===== src/rtl/seg7_pkg.sv =====
// Shared definitions for the seven-segment scan driver:
// segment codes, converter states and the nibble decoder.
package seg7_pkg;

    localparam logic [6:0] SEG_0     = 7'b1000000;
    localparam logic [6:0] SEG_1     = 7'b1111001;
    localparam logic [6:0] SEG_2     = 7'b0100100;
    localparam logic [6:0] SEG_3     = 7'b0110000;
    localparam logic [6:0] SEG_4     = 7'b0011001;
    localparam logic [6:0] SEG_5     = 7'b0010010;
    localparam logic [6:0] SEG_6     = 7'b0000010;
    localparam logic [6:0] SEG_7     = 7'b1111000;
    localparam logic [6:0] SEG_8     = 7'b0000000;
    localparam logic [6:0] SEG_9     = 7'b0010000;
    localparam logic [6:0] SEG_DASH  = 7'b0111111;
    localparam logic [6:0] SEG_BLANK = 7'b1111111;
    localparam logic [6:0] SEG_ERR   = 7'b0000110;

    typedef enum logic [1:0] {
        ST_IDLE,
        ST_SHIFT,
        ST_COMMIT
    } conv_state_e;

    function automatic logic [6:0] seg7_decode(input logic [3:0] nib);
        logic [6:0] seg;
        case (nib)
            4'd0:    seg = SEG_0;
            4'd1:    seg = SEG_1;
            4'd2:    seg = SEG_2;
            4'd3:    seg = SEG_3;
            4'd4:    seg = SEG_4;
            4'd5:    seg = SEG_5;
            4'd6:    seg = SEG_6;
            4'd7:    seg = SEG_7;
            4'd8:    seg = SEG_8;
            4'd9:    seg = SEG_9;
            default: seg = SEG_ERR;
        endcase
        return seg;
    endfunction

endpackage


===== src/rtl/bin2bcd_seq.sv =====
// Sequential double-dabble converter, one input bit per cycle,
// with a guard nibble and a sticky flag for digits lost off the top.
module bin2bcd_seq
    import seg7_pkg::*;
#(
    parameter int VAL_W  = 27,
    parameter int DIGITS = 8
) (
    input  logic                  clk,
    input  logic                  rst,
    input  logic                  start,
    input  logic [VAL_W-1:0]      val,
    output logic                  busy,
    output logic                  done,
    output logic                  ovf,
    output logic [4*DIGITS-1:0]   bcd
);

    localparam int ACC_W = 4 * DIGITS + 4;
    localparam int CNT_W = $clog2(VAL_W + 1);

    conv_state_e        state_q, state_d;
    logic [VAL_W-1:0]   sh_q, sh_d;
    logic [ACC_W-1:0]   acc_q, acc_d;
    logic [CNT_W-1:0]   cnt_q, cnt_d;
    logic               spill_q, spill_d;
    logic [ACC_W-1:0]   adj;

    always_ff @(posedge clk or negedge rst) begin
        if (!rst) begin
            state_q <= ST_IDLE;
            sh_q    <= '0;
            acc_q   <= '0;
            cnt_q   <= '0;
            spill_q <= 1'b0;
        end else begin
            state_q <= state_d;
            sh_q    <= sh_d;
            acc_q   <= acc_d;
            cnt_q   <= cnt_d;
            spill_q <= spill_d;
        end
    end

    always_comb begin
        adj = acc_q;
        for (int n = 0; n <= DIGITS; n++) begin
            if (acc_q[4*n +: 4] >= 4'd5)
                adj[4*n +: 4] = acc_q[4*n +: 4] + 4'd3;
        end
    end

    always_comb begin
        state_d = state_q;
        sh_d    = sh_q;
        acc_d   = acc_q;
        cnt_d   = cnt_q;
        spill_d = spill_q;
        unique case (state_q)
            ST_IDLE: begin
                if (start) begin
                    sh_d    = val;
                    acc_d   = '0;
                    cnt_d   = '0;
                    spill_d = 1'b0;
                    state_d = ST_SHIFT;
                end
            end
            ST_SHIFT: begin
                acc_d   = {adj[ACC_W-2:0], sh_q[VAL_W-1]};
                sh_d    = sh_q << 1;
                spill_d = spill_q | adj[ACC_W-1];
                cnt_d   = cnt_q + 1'b1;
                if (cnt_q == CNT_W'(VAL_W - 1))
                    state_d = ST_COMMIT;
            end
            ST_COMMIT: state_d = ST_IDLE;
            default:   state_d = ST_IDLE;
        endcase
    end

    assign busy = (state_q != ST_IDLE);
    assign done = (state_q == ST_COMMIT);
    // Lower nibbles are valid BCD, so any guard content means >= 10^DIGITS.
    assign ovf  = spill_q | (|acc_q[ACC_W-1 -: 4]);
    assign bcd  = acc_q[4*DIGITS-1:0];

endmodule


===== src/rtl/seg7_scan_driver.sv =====
// Multiplexed common-anode seven-segment driver: free-running BCD
// conversion, display register, digit scanner and registered decode.
module seg7_scan_driver
    import seg7_pkg::*;
#(
    parameter int DIGITS      = 8,
    parameter int VAL_W       = 27,
    parameter int REFRESH_DIV = 65536
) (
    input  logic              clk,
    input  logic              rst,
    input  logic [VAL_W-1:0]  val,
    input  logic              blank_lz,
    input  logic [DIGITS-1:0] dp_mask,
    output logic [6:0]        out,
    output logic              dp,
    output logic [DIGITS-1:0] anod_select,
    output logic              busy
);

    localparam int CNT_W = $clog2(REFRESH_DIV);
    localparam int IDX_W = (DIGITS > 1) ? $clog2(DIGITS) : 1;

    logic                  conv_done;
    logic                  conv_ovf;
    logic [4*DIGITS-1:0]   conv_bcd;

    logic [CNT_W-1:0]      cnt_q, cnt_d;
    logic [IDX_W-1:0]      idx_q, idx_d;
    logic [4*DIGITS-1:0]   disp_q, disp_d;
    logic                  ovf_q, ovf_d;
    logic [6:0]            seg_q, seg_d;
    logic                  dp_q, dp_d;
    logic [DIGITS-1:0]     an_q, an_d;
    logic [3:0]            nib;
    logic                  upper_nz;

    bin2bcd_seq #(
        .VAL_W  (VAL_W),
        .DIGITS (DIGITS)
    ) u_conv (
        .clk   (clk),
        .rst   (rst),
        .start (1'b1),
        .val   (val),
        .busy  (busy),
        .done  (conv_done),
        .ovf   (conv_ovf),
        .bcd   (conv_bcd)
    );

    always_ff @(posedge clk or negedge rst) begin
        if (!rst) begin
            cnt_q  <= '0;
            idx_q  <= '0;
            disp_q <= '0;
            ovf_q  <= 1'b0;
            seg_q  <= SEG_BLANK;
            dp_q   <= 1'b1;
            an_q   <= '1;
        end else begin
            cnt_q  <= cnt_d;
            idx_q  <= idx_d;
            disp_q <= disp_d;
            ovf_q  <= ovf_d;
            seg_q  <= seg_d;
            dp_q   <= dp_d;
            an_q   <= an_d;
        end
    end

    always_comb begin
        cnt_d = cnt_q + 1'b1;
        idx_d = idx_q;
        if (cnt_q == CNT_W'(REFRESH_DIV - 1)) begin
            cnt_d = '0;
            if (idx_q == IDX_W'(DIGITS - 1))
                idx_d = '0;
            else
                idx_d = idx_q + 1'b1;
        end
    end

    // Overflowed results leave the last good value in the register.
    always_comb begin
        disp_d = disp_q;
        ovf_d  = ovf_q;
        if (conv_done) begin
            ovf_d = conv_ovf;
            if (!conv_ovf)
                disp_d = conv_bcd;
        end
    end

    always_comb begin
        nib      = disp_q[{idx_q, 2'b00} +: 4];
        upper_nz = 1'b0;
        for (int j = 0; j < DIGITS; j++) begin
            if (IDX_W'(j) >= idx_q && disp_q[4*j +: 4] != 4'd0)
                upper_nz = 1'b1;
        end
    end

    always_comb begin
        seg_d = seg7_decode(nib);
        dp_d  = ~dp_mask[idx_q];
        an_d  = ~(DIGITS'(1) << idx_q);
        if (ovf_q) begin
            seg_d = SEG_DASH;
            dp_d  = 1'b1;
        end else if (blank_lz && idx_q != '0 && !upper_nz) begin
            seg_d = SEG_BLANK;
        end
    end

    assign out         = seg_q;
    assign dp          = dp_q;
    assign anod_select = an_q;

endmodule


===== config.mk =====
export PLATFORM = asap7
export DESIGN_NAME = seg7_scan_driver
export DESIGN_NICKNAME = d
export VERILOG_FILES = /design/src/rtl/seg7_pkg.sv /design/src/rtl/bin2bcd_seq.sv /design/src/rtl/seg7_scan_driver.sv
export SDC_FILE = /design/constraint.sdc
export NUM_CORES = 1
export LEC_CHECK = 0
export BUFFER_PORTS_ARGS = -buffer_cell BUFx4_ASAP7_75t_R
export CELL_PAD_IN_SITES_DETAIL_PLACEMENT = 1
export CELL_PAD_IN_SITES_GLOBAL_PLACEMENT = 2
export CORE_ASPECT_RATIO = 1.75
export CORE_UTILIZATION = 39
export CORNER = WC
export CTS_CLUSTER_SIZE = 16
export DETAILED_ROUTE_END_ITERATION = 16
export PLACE_DENSITY = 0.84
export SLEW_MARGIN = 5
export SYNTH_ARGS = -nofsm -noshare
export SYNTH_HDL_FRONTEND = slang
export SYNTH_SLANG_ARGS = --single-unit

===== constraint.sdc =====
# times in ps, capacitances in fF
create_clock -name clk -period 545 [get_ports clk]
set_clock_uncertainty 5 [all_clocks]
set_input_delay 54.5 -clock clk [delete_from_list [all_inputs] [get_ports clk]]
set_output_delay 54.5 -clock clk [all_outputs]
set_load 1 [all_outputs]

* Word-level counts from Yosys, hierarchy flattened
Memories as Yosys holds them, arrays and structs flattened. Index checks and enable logic that the tools add are counted.
Word-level totals: register bits after elaboration 139, bits in read-only memories 112, input bits 38, output and inout bits 17, logic and storage cells 109, memories kept 1
Operators by class: $add $sub $neg 12, order comparisons 17, equal/unequal tests 6, shift operators 2, multiplexer cells 30, bitwise gates (word level) 5, reduce and logical (&&, ||, !) cells 24
Memories:
- (name not given) | words 16, bits a word 7, read ports 1, clocked after memory_dff 0, write ports 0, line seg7_pkg.sv:27 | case (nib)
Operators by type and width (number):
- one-hot mux 36 bit (2 select lines) | 1
- one-hot mux 27 bit (2 select lines) | 1
- adder 4 x 2 -> 4 bit, second input constant | 9
- greater-or-equal comparator 4 x 3 -> 1 bit, second input constant | 9
- 2-to-1 mux 4 bit | 9
- nonzero test 4 bit | 8
- indexed part select 32 x 6 -> 4 bit | 1
- adder 16 x 1 -> 16 bit, second input constant | 1
- equality test 16 bit, second input constant | 1
- 2-to-1 mux 16 bit | 1
- 2-to-1 mux 7 bit | 2
- 2-to-1 mux 1 bit | 10
- one-hot mux 5 bit (2 select lines) | 1
- greater-or-equal comparator 3 bit, first input constant | 3
- logical AND 1 bit | 9
- inverter 8 bit | 1
- left shift 1 x 3 -> 8 bit, first input constant | 1
- greater-or-equal comparator 1 x 3 -> 1 bit, first input constant | 2
- greater-or-equal comparator 2 x 3 -> 1 bit, first input constant | 2
- adder 5 x 1 -> 5 bit, second input constant | 1
- equality test 5 bit, second input constant | 1
- less-than comparator 3 x 4 -> 1 bit, second input constant | 1
- one-hot mux 2 bit (2 select lines) | 1
- nonzero test 2 bit | 2
- other kinds (16) | 18

* Depth between registers and ports, before layout
Gate-level depths: netlist of the first run.
word-level depth 14, mapped depth 8, mapped depth without buffers 6

* Modules after synthesis
Synthesis of the first run repeated with hierarchy kept, for this count alone.
Unflattened totals: cell total of the unflattened synthesis 808, area, all modules 114.045 µm²
Modules (own cells, without submodules):
- bin2bcd_seq | instances 1, cells an instance 481, area an instance 64.677 µm², seq. area each 26.915 µm²
- seg7_scan_driver | instances 1, cells an instance 327, area an instance 49.368 µm², seq. area each 25.777 µm²

* Worst setup path before layout of the first run
OpenSTA, ideal clock, no wires.
kind register -> register, from register cnt_q[1], to register idx_q[1], setup time 34.3 ps, arrival 549.9 ps, data required time 505.7 ps, path slack -44.2 ps, cell stages (with the launch flop) 7, path buffers 0, period minus slack after synthesis 589.2 ps, cell sequence DFFASRHQNx1 > OR5x1 > OR5x1 > OR5x1 > OR3x1 > OR3x1 > XNOR2x2
On the way: word-level cells in the longest chain between the ends 1
Ends and longest elaborated chain:
- start: declaration | line seg7_scan_driver.sv:28 | logic [CNT_W-1:0] cnt_q, cnt_d;
- start signal: assignment | line seg7_scan_driver.sv:62 | cnt_q <= cnt_d;
- equality test 16 bit | line seg7_scan_driver.sv:75 | if (cnt_q == CNT_W'(REFRESH_DIV - 1)) begin
- end signal: assignment | line seg7_scan_driver.sv:63 | idx_q <= idx_d;
- end: declaration | line seg7_scan_driver.sv:29 | logic [IDX_W-1:0] idx_q, idx_d;
No other way between the ends. A chain may end at the register's enable or synchronous reset.

* Worst setup path after layout of the first run
from register cnt_q[3], to register idx_q[1]
Same word-level chain as after synthesis.

==> Flow_metrics.wiki, run 1 <==
{| class="wikitable"
! Metric !! Value
|-
| Post-synthesis adder-cell area fraction || 0.00122
|-
| Post-CTS Setup Bufs || 0
|-
| Design internal power || 0.588 mW
|-
| Count of filler cells inserted in the layout || 1752
|-
| Overall routed net length || 2060 um
|-
| Die Outline Area || 350 um^2
|-
| Final hold viol count || 0
|-
| Post-route clock period utilization || 0.945
|-
| Total power density per cell area || 6460 nW/um^2
|-
| Vias post-DR || 7054
|-
| XOR/XNOR share of the synthesized area || 0.0358
|-
| Critical path's most frequent cell || OR5x1
|-
| Arrival @ worst endpoint || 586 ps
|-
| Starting density of the core || 0.394
|-
| Number of standard cells after synthesis || 708
|-
| Final Core Density || 0.476
|-
| Kind of end point of the critical path || flip-flop
|-
| Leftover overflow at the end of global routing || 0
|-
| Post-synthesis compound-gate area fraction || 0.246
|-
| Reg-to-reg slack, setup || 30 ps
|-
| Fmax || 1940 MHz
|-
| Unrepaired setup endpoints after global routing || no
|-
| R2R Path Start || cnt_q[3]
|-
| Commonest cells after routing, fill and taps aside || DFFASRHQNx1, TIEHIx1, NAND2x1
|-
| Shortest clock period the worst path allows after layout || 515 ps
|-
| Dominant synthesized flop cell || DFFASRHQNx1
|-
| Clock Pin Slew Worst Setup and Hold Paths || 18 ps
|-
| Share of final-layout standard cells stronger than drive strength 1 || 0.289
|-
| TritonCTS clock tree || done
|-
| Number of CTS-inserted buffers || 17
|-
| Post-synth design cell area || 108 um^2
|-
| Core outline area || 274 um^2
|-
| Max cap viols || 0
|-
| Maximum level of the CTS H-tree || 4
|-
| Place WS || 37.2 ps
|-
| M2 Wirelength || 723 um
|-
| Critical setup path kind || flip-flop to flip-flop
|-
| Final cell count without fillers || 1072
|-
| Critical path, cell by cell || OR5x1 > OR5x1 > OR5x1 > OR3x1 > OR3x1 > XNOR2x2
|-
| Routed length on M3 || 1170 um
|-
| Relative area change from synthesis to final layout || 20.7%
|-
| Post-layout instance area || 130 um^2
|-
| Slowest cell on the critical path || DFFASRHQNx1
|-
| Sink of the worst hold path || u_conv.sh_q[24]
|-
| Run status || finished, final reports clean
|-
| Overall Global Routing Usage || 0.0752
|-
| Least-Margin Pin Slew || 200 ps
|-
| Chip height || 24.0 um
|-
| Lkg Pwr || 1350 nW
|-
| Dpl cell area || 123 um^2
|-
| Hold Path Depth || 4
|-
| Rows || 81
|-
| Final net count || 938
|-
| Die Width || 14.6 um
|-
| Max Buffers Root-to-Sink || 2
|-
| Mean cell area of the mapped netlist || 0.152 um^2
|-
| Number of warnings printed during yosys synthesis || 1
|-
| Final slew viol count || 0
|-
| Cell family with the largest share of critical-path delay || simple AND/OR/NAND/NOR gates
|-
| Register-to-Register Path Depth || 6
|-
| Switching pwr || 0.253 mW
|-
| Start point of the worst min-delay path || val[24]
|-
| FF-to-FF End || idx_q[1]
|-
| Slew Limit Headroom || 0.375
|-
| Largest net degree at the start of global routing || 55
|-
| Asr flop ratio synth || 1.00
|-
| Netlist cell types || 33
|-
| Post-synthesis share of cell area spent on and, or, nand and nor gates || 0.171
|-
| Root Buffer Master || BUFx8
|-
| Avg Vias per Cell || 6.58
|-
| Via count of the first global-routing pass || 6982
|-
| Critical path's largest stage delay || 101 ps
|-
| Switch share || 0.300
|-
| Worst IR Drop VDD || 0.00221 V
|-
| Number of optimization iterations in the first detailed-route pass || 4
|-
| Count of unresolved DRC violations after routing || 0
|-
| Clock sinks || 139
|-
| Post-placement cell count || 1038
|-
| Required time worst endpoint || 616 ps
|-
| Sequential-to-total area share from yosys stat || 0.488
|-
| Area of all sequential standard cells || 52.7 um^2
|-
| Count of hold buffers inserted by post-cts repair || 5
|-
| Global-route wire length before repair || 3420 um
|-
| Final Wtd Congestion || 0.535
|-
| Fraction of power consumed by the clock network || 0.358
|-
| Number of violations reported at the end of detailed-routing iteration 0 || 201
|-
| # setup viols final || 0
|-
| HP Class || primary input to flip-flop
|-
| Total M4 wirelength after detailed routing || 116 um
|-
| Number of top-level pins || 55
|-
| Sequential fraction of design power || 0.363
|-
| Area occupied by multi-input gates || 49.0 um^2
|-
| Post-route ant nets || 0
|-
| Slack of the critical path || 30.1 ps
|-
| Total buffers and inverters traversed by the critical path || 0
|-
| Post-synthesis register bit count || 139
|-
| Proportion of power drawn by combinational gates || 0.279
|-
| Startpoint Class || flip-flop
|-
| Antenna Diode Count || 0
|-
| Worst-skew pair later-pin latency || 113 ps
|-
| Peak fanout along the critical path || 3
|-
| Post-detail-place hpwl || 1440 um
|-
| Combinational family with the most area after synthesis || compound AO/OA/AOI/OAI gates
|-
| Count of port buffers added during placement || 54
|-
| Post-DR wirelength/cell || 1.92 um
|}
## power by group through the flow
| stage | combinational [mW] | clock [mW] | sequential (mW) |
|---|---|---|---|
| finish | 0.235 | 0.301 | 0.305 |
| global route | 0.249 | 0.315 | 0.310 |
| CTS | 0.236 | 0.305 | 0.306 |
| detailed placement | 0.235 | 0 | 0.309 |
| global placement | 0.232 | 0 | 0.308 |
| floorplan | 0.220 | 0 | 0.281 |
## metrics by stage
stage | TNS [ps] | power, mW | hold slack [ps]
6_report | 0 | 0.841 | 10.4
5_1_grt | 0 | 0.873 | 4.89
4_1_cts | 0 | 0.848 | 6.52
3_5_place_dp | 0 | 0.544 | 76.2
3_3_place_gp | 0 | 0.540 | 75.6
2_1_floorplan | -33.5 | 0.501 | 6.66
## metal layers
| metal | GRT usage | share of wire | up-vias |
|---|---|---|---|
| M1 | - | - | 2686 |
| M2 | 0.152 | 0.35 | 4116 |
| M3 | 0.166 | 0.57 | 219 |
| M4 | 0.0216 | 0.056 | 33 |
| M5 | 0.0258 | 0.026 | 0 |
| M6 | 0 | 0 | 0 |
| M7 | 0 | 0 | - |
## cell families (layout without fill, tap and decap cells)
kind of cell	after synthesis	in the layout
AO/OA/AOI/OAI	231	231
flip-flops	139	139
AND/OR/NAND/NOR	204	204
XOR/XNOR	24	24
other	1	139
adder cells (fa/ha/maj)	1	1
buffers and inverters	108	172
## flip-flops by register name, indices dropped and copies added, names as in the netlist
name            count
u_conv.sh_q        27
u_conv.spill_q      1
u_conv.acc_q       36
dp                  1
cnt_q              16
u_conv.cnt_q        5
disp_q             32
idx_q               3
out                 7
ovf_q               1
u_conv.state_q      2
anod_select         8
## worst max-delay path by stage
stage                         from  endpoint  cells past startpoint
after global routing      cnt_q[3]  idx_q[1]                      6
after detailed placement  cnt_q[3]  idx_q[1]                      6
after floorplan           cnt_q[0]  idx_q[1]                      6
final                     cnt_q[3]  idx_q[1]                      6
after global placement    cnt_q[3]  idx_q[1]                      6
after CTS                 cnt_q[3]  idx_q[1]                      6
## final cells by class
cell class / count / share of cell area
Tie cell: 139 / 0.0467
Timing Repair Buffer: 87 / 0.0651
Inverter: 56 / 0.0190
Sequential cell: 139 / 0.404
Tap cell: 162 / 0.0362
Multi-Input combinational cell: 460 / 0.376
Clock buffer: 29 / 0.0528
## Yosys cell counts (all sizes together) (22+ instances only)
library cell	number	area share
INV	56	0.023
BUF	52	0.035
OAI22	23	0.031
OAI21	22	0.024
AO21	46	0.037
DFFASRHQN	139	0.49
OR3	24	0.019
AOI21	44	0.048
NAND2	79	0.064
OA21	36	0.034
AND2	37	0.030
OA211	31	0.033
## worst min-delay path, delay by kind of cell
kind / cells / cell delay, ps
AOI/OAI and AO/OA: 2 / 46
and+or+nand+nor: 1 / 16
buffers and inverters: 1 / 34
Note: power is estimated with default switching activity, not from simulation.
==> inputs of run 2 (changes only) <==
==> constraint.sdc (replaced) <==
# times in ps, capacitances in fF
create_clock -name clk -period 545 [get_ports clk]
set_clock_uncertainty 5 [all_clocks]
set_input_delay 27.25 -clock clk [delete_from_list [all_inputs] [get_ports clk]]
set_output_delay 27.25 -clock clk [all_outputs]
set_load 1 [all_outputs]
==> Flow_metrics.wiki, run 2 (synthesized netlist as in run 1, its figures left out) <==
{| class="wikitable"
! Metric !! Value
|-
| Routed length on M3 || 1180 um
|-
| Antenna Diode Count || 0
|-
| Arrival @ worst endpoint || 583 ps
|-
| Count of filler cells inserted in the layout || 1749
|-
| Root Buffer Master || BUFx8
|-
| Commonest cells after routing, fill and taps aside || DFFASRHQNx1, TIEHIx1, NAND2x1
|-
| Regs by FF count || u_conv.acc_q (36), disp_q (32), u_conv.sh_q (27)
|-
| Critical path's largest stage delay || 100 ps
|-
| TritonCTS clock tree || done
|-
| Least-Margin Pin Slew || 204 ps
|-
| Relative area change from synthesis to final layout || 23.0%
|-
| Worst IR Drop VDD || 0.00243 V
|-
| Design internal power || 0.598 mW
|-
| Critical setup path kind || flip-flop to flip-flop
|-
| Critical Path Start || cnt_q[3]
|-
| Total M4 wirelength after detailed routing || 121 um
|-
| Total buffers and inverters traversed by the critical path || 0
|-
| Fmax || 1950 MHz
|-
| Final slew viol count || 0
|-
| Peak fanout along the critical path || 3
|-
| # setup viols final || 0
|-
| Kind of end point of the critical path || flip-flop
|-
| Share of final-layout standard cells stronger than drive strength 1 || 0.312
|-
| Start point of the worst min-delay path || dp_mask[2]
|-
| Number of cells on the critical path || 6
|-
| Number of violations reported at the end of detailed-routing iteration 0 || 175
|-
| Switching pwr || 0.259 mW
|-
| Final hold viol count || 0
|-
| Final Wtd Congestion || 0.536
|-
| Maximum level of the CTS H-tree || 4
|-
| Leftover overflow at the end of global routing || 0
|-
| Top register by number of flip-flops || u_conv.acc_q
|-
| Max cap viols || 0
|-
| Rows || 81
|-
| M2 Wirelength || 738 um
|-
| Reg-to-reg slack, setup || 33 ps
|-
| HP Class || primary input to flip-flop
|-
| Overall Global Routing Usage || 0.0760
|-
| Worst-skew pair later-pin latency || 117 ps
|-
| Chip height || 24.0 um
|-
| Number of top-level pins || 55
|-
| Core outline area || 274 um^2
|-
| Clock Pin Slew Worst Setup and Hold Paths || 18 ps
|-
| Starting density of the core || 0.394
|-
| Sequential fraction of design power || 0.355
|-
| Cell family with the largest share of critical-path delay || simple AND/OR/NAND/NOR gates
|-
| Post-detail-place hpwl || 1430 um
|-
| Number of flip-flops in the largest register || 36
|-
| Required time worst endpoint || 616 ps
|-
| Fraction of power consumed by the clock network || 0.367
|-
| Count of port buffers added during placement || 54
|-
| Proportion of power drawn by combinational gates || 0.278
|-
| Switch share || 0.301
|-
| Final cell count without fillers || 1102
|-
| Avg Vias per Cell || 6.49
|-
| Register-to-Register Path Depth || 6
|-
| Final net count || 967
|-
| Clock sinks || 139
|-
| Count of hold buffers inserted by post-cts repair || 34
|-
| Critical path's most frequent cell || OR5x1
|-
| Overall power || 0.858 mW
|-
| Lkg Pwr || 1390 nW
|-
| Largest net degree at the start of global routing || 65
|-
| R2R Path Start || cnt_q[3]
|-
| Slowest cell on the critical path || DFFASRHQNx1
|-
| FF-to-FF End || idx_q[1]
|-
| Post-DR wirelength/cell || 1.89 um
|-
| Number of CTS-inserted buffers || 17
|-
| Post-route ant nets || 0
|-
| Global-route wire length before repair || 3450 um
|-
| Post-route clock period utilization || 0.939
|-
| Vias post-DR || 7157
|-
| Overall routed net length || 2080 um
|-
| Post-CTS Setup Bufs || 0
|-
| Shortest clock period the worst path allows after layout || 512 ps
|-
| Total power density per cell area || 6460 nW/um^2
|-
| Run status || finished, final reports clean
|-
| Startpoint Class || flip-flop
|-
| Number of optimization iterations in the first detailed-route pass || 3
|-
| Slew Limit Headroom || 0.363
|-
| Count of unresolved DRC violations after routing || 0
|-
| Die Width || 14.6 um
|-
| Critical path, cell by cell || OR5x1 > OR5x1 > OR5x1 > OR3x1 > OR3x1 > XNOR2x2
|-
| Last element of the critical path || idx_q[1]
|-
| Post-route worst hold slack || 2.91 ps
|-
| Die Outline Area || 350 um^2
|-
| Unrepaired setup endpoints after global routing || no
|-
| Via count of the first global-routing pass || 7089
|-
| Post-placement cell count || 1038
|-
| Max Buffers Root-to-Sink || 2
|}
## run 2: changes by cell type in the layout (fill, tap and decap cells not counted), sizes merged
cell / change
INV: +3
BUF: +27
## run 2: power groups by stage
| stage | Clock, mW | Combinational (mW) | Sequential (mW) |
|---|---|---|---|
| floorplan | 0 | 0.220 | 0.281 |
| global placement | 0 | 0.232 | 0.308 |
| detailed placement | 0 | 0.235 | 0.309 |
| CTS | 0.319 | 0.240 | 0.306 |
| global route | 0.328 | 0.252 | 0.310 |
| finish | 0.315 | 0.238 | 0.305 |
## run 2: routing by layer
metal  part of all wire  track usage
M2                 0.35        0.148
M6                    0            0
M5                0.023       0.0229
M3                 0.56        0.172
M4                0.058       0.0253
M7                    0            0
## run 2: through the flow
| step | setup slack (ps) | cell area, um^2 | utilization | TNS (ps) |
|---|---|---|---|---|
| 2_1_floorplan | -18.6 | 114 | - | -33.5 |
| 3_3_place_gp | 44.1 | 123 | 0.449 | 0 |
| 3_5_place_dp | 39.1 | 123 | 0.449 | 0 |
| 4_1_cts | 28.2 | 133 | 0.485 | 0 |
| 5_1_grt | 17.6 | 133 | 0.485 | 0 |
| 6_report | 33.5 | 133 | 0.485 | 0 |
## run 2: layout make-up
type | instances | area [um^2] | share of cell area
clock inverters | 3 | 0.248 | 0.00187
repair buffers | 116 | 10.6 | 0.0797
tie cells | 139 | 6.08 | 0.0458
flip-flops and latches | 139 | 52.7 | 0.397
multi-input cells | 460 | 49.0 | 0.369
inverters | 56 | 2.48 | 0.0187
well taps | 162 | 4.72 | 0.0356
clock buffers | 27 | 7.00 | 0.0527
## run 2: worst min path at each step
stage / end / depth (start not counted)
after floorplan: anod_select[0] / 0
after global placement: u_conv.sh_q[22] / 1
after detailed placement: u_conv.sh_q[22] / 1
after CTS: u_conv.sh_q[13] / 5
after global routing: dp / 5
final: dp / 5
## run 2: tightest hold or removal path, stage by stage
cell and delay, ps:
BUFx4 27, AO21x1 26, AO21x1 25, OA211x2 32, INVx1 10
==> inputs of run 3 (changes only) <==
- CORE_ASPECT_RATIO: 1.75 -> 0.7
- CORE_UTILIZATION: 39 -> 38
- PLACE_DENSITY: 0.84 -> 0.83
- SYNTH_HIERARCHICAL: unset -> 1
- SYNTH_MINIMUM_KEEP_SIZE: unset -> 0
==> Flow_metrics.wiki, run 3 <==
{| class="wikitable"
! Metric !! Value
|-
| Run status || complete, but fails checks
|-
| Violated checks || hold timing
|-
| Library cell with the largest summed area after synthesis || DFFASRHQNx1
|-
| Routed length on M3 || 1120 um
|-
| Chip height || 16.5 um
|-
| M2 global-route usage || 0.205
|-
| Critical path's most frequent cell || AO221x1
|-
| Core outline area || 295 um^2
|-
| Top post-synthesis cells by count || DFFASRHQNx1, INVx1, BUFx2, AO21x1, AND3x1
|-
| Die Outline Area || 375 um^2
|-
| Peak fanout along the critical path || 19
|-
| Post-synth top area share || 0.462
|-
| Number of CTS-inserted buffers || 17
|-
| Unrepaired setup endpoints after global routing || no
|-
| Slew Limit Headroom || 0.140
|-
| Netlist cell types || 40
|-
| Post-synthesis register bit count || 139
|-
| Root Buffer Master || BUFx4
|-
| FF-to-FF End || out[3]
|-
| Number of flip-flops in the largest register || 36
|-
| Lkg Pwr || 1390 nW
|-
| Post-layout instance area || 132 um^2
|-
| Worst-skew pair later-pin latency || 125 ps
|-
| Relative area change from synthesis to final layout || 15.5%
|-
| Arrival @ worst endpoint || 635 ps
|-
| Starting density of the core || 0.386
|-
| Startpoint Class || flip-flop
|-
| Vias post-DR || 8208
|-
| Largest net degree at the start of global routing || 77
|-
| Commonest cells after routing, fill and taps aside || TIEHIx1, DFFASRHQNx1, INVx1
|-
| Post-route ant nets || 0
|-
| Number of violations reported at the end of detailed-routing iteration 0 || 269
|-
| Worst IR Drop VDD || 0.00278 V
|-
| Maximum level of the CTS H-tree || 4
|-
| Post-synth design cell area || 114 um^2
|-
| HP Class || primary input to async pin
|-
| Kind of end point of the critical path || flip-flop
|-
| Top-count cell post-synth || DFFASRHQNx1
|-
| Post-CTS Setup Bufs || 0
|-
| Final Core Density || 0.446
|-
| R2R Path Start || idx_q[1]
|-
| Sequential-to-total area share from yosys stat || 0.462
|-
| Place WS || 27.9 ps
|-
| Overall power || 0.958 mW
|-
| Final hold viol count || 7
|-
| M4 usage || 0.0202
|-
| Number of warnings printed during yosys synthesis || 33
|-
| Number of standard cells after synthesis || 808
|-
| Total power density per cell area || 7270 nW/um^2
|-
| Sum of negative setup slack || 0 ps
|-
| Dominant synthesized flop cell || DFFASRHQNx1
|-
| Ranking of synthesized cells by area || DFFASRHQNx1, AO21x1, BUFx2
|-
| Top register by number of flip-flops || u_conv/acc_q
|-
| Slack of the critical path || 17.9 ps
|-
| Dpl cell area || 124 um^2
|-
| Required time worst endpoint || 653 ps
|-
| Rows || 53
|-
| Die Width || 22.7 um
|-
| Via count of the first global-routing pass || 7677
|-
| Clock Pin Slew Worst Setup and Hold Paths || 24 ps
|-
| Number of top-level pins || 55
|-
| Slowest cell on the critical path || DFFASRHQNx1
|-
| Fmax || 1900 MHz
|-
| Post-route worst hold slack || -3.84 ps
|-
| Asr flop ratio synth || 1.00
|-
| Share of final-layout standard cells stronger than drive strength 1 || 0.290
|-
| Avg Vias per Cell || 7.37
|-
| Commonest non-fill, non-tap cell in the layout || TIEHIx1
|-
| Final Wtd Congestion || 0.550
|-
| TritonCTS clock tree || done
|-
| Total M4 wirelength after detailed routing || 170 um
|-
| Count of unresolved DRC violations after routing || 0
|-
| Final cell count without fillers || 1113
|-
| Mean cell area of the mapped netlist || 0.141 um^2
|-
| Number of optimization iterations in the first detailed-route pass || 4
|-
| Overall Global Routing Usage || 0.0798
|-
| Post-DR wirelength/cell || 2.14 um
|-
| # setup viols final || 0
|-
| Critical path, cell by cell || BUFx5 > OA211x2 > AO221x1 > OAI21x1 > XNOR2x2 > AO221x1
|-
| Reg-to-reg slack, setup || 18 ps
|-
| Regs by FF count || u_conv/acc_q (36), disp_q (32), u_conv/sh_q (27)
|-
| Global-route wire length before repair || 3850 um
|-
| Count of hold buffers inserted by post-cts repair || 41
|-
| Shortest clock period the worst path allows after layout || 527 ps
|-
| Least-Margin Pin Slew || 275 ps
|-
| Final slew viol count || 0
|-
| Global routing usage on M3 || 0.149
|-
| Count of port buffers added during placement || 54
|-
| Critical setup path kind || flip-flop to flip-flop
|-
| M2 Wirelength || 1040 um
|-
| Max Buffers Root-to-Sink || 2
|-
| Clock sinks || 139
|-
| Critical path's largest stage delay || 133 ps
|-
| Register-to-Register Path Depth || 6
|-
| Max cap viols || 0
|-
| Post-route clock period utilization || 0.967
|-
| Post-detail-place hpwl || 1630 um
|-
| Antenna Diode Count || 0
|-
| Overall routed net length || 2390 um
|-
| Most Used Layer, Global Route || M2
|-
| Final net count || 1032
|-
| Leftover overflow at the end of global routing || 0
|-
| Post-placement cell count || 1040
|}
run 3: routing by layer:
layer  up-vias  part of all wire
M1        3031                 -
M2        4729              0.44
M3         380              0.47
M4          68             0.071
M5           0             0.024
M6           0                 0
M7           -                 0
run 3: power breakdown:
part / internal [mW] / leakage [nW] / switching [mW]
Combinational: 0.212 / 986 / 0.165
Clock: 0.127 / 98.7 / 0.101
Sequential: 0.288 / 310 / 0.0626
Total: 0.627 / 1390 / 0.329
run 3: area by class of cell:
| cell class | instances | area (um^2) |
|---|---|---|
| clock buffers | 20 | 3.95 |
| tie cells | 142 | 6.21 |
| inverters | 116 | 5.13 |
| multi-input cells | 451 | 48.3 |
| flip-flops and latches | 139 | 52.7 |
| repair buffers | 127 | 11.3 |
| well taps | 106 | 3.09 |
| clock inverters | 12 | 1.06 |
| fillers | 1850 | 163 |
run 3: how the worst max path moves through the flow:
stage	start	end	slack [ps]	cells past startpoint
2_1_floorplan	cnt_q[0]	idx_q[0]	5	6
3_3_place_gp	idx_q[1]	out[3]	30	6
3_5_place_dp	idx_q[1]	out[3]	28	6
4_1_cts	idx_q[1]	out[3]	20	6
5_1_grt	idx_q[0]	out[3]	1	6
6_report	idx_q[1]	out[3]	18	6
run 3: cell families after synthesis:
group | count (synthesis) | share of synthesized area
AO/OA/AOI/OAI | 218 | 0.218
buffers and inverters | 216 | 0.113
flip-flops | 139 | 0.462
other | 2 | 0.000767
adder cells (fa/ha/maj) | 1 | 0.00115
AND/OR/NAND/NOR | 208 | 0.171
XOR/XNOR | 24 | 0.0340
run 3: worst max-delay path: cells and delay by family (launching register included):
| family | cells | cell delay, ps |
|---|---|---|
| flip-flops | 1 | 133 |
| AO/OA/AOI/OAI | 4 | 222 |
| buffers and inverters | 1 | 77 |
| XOR/XNOR | 1 | 75 |
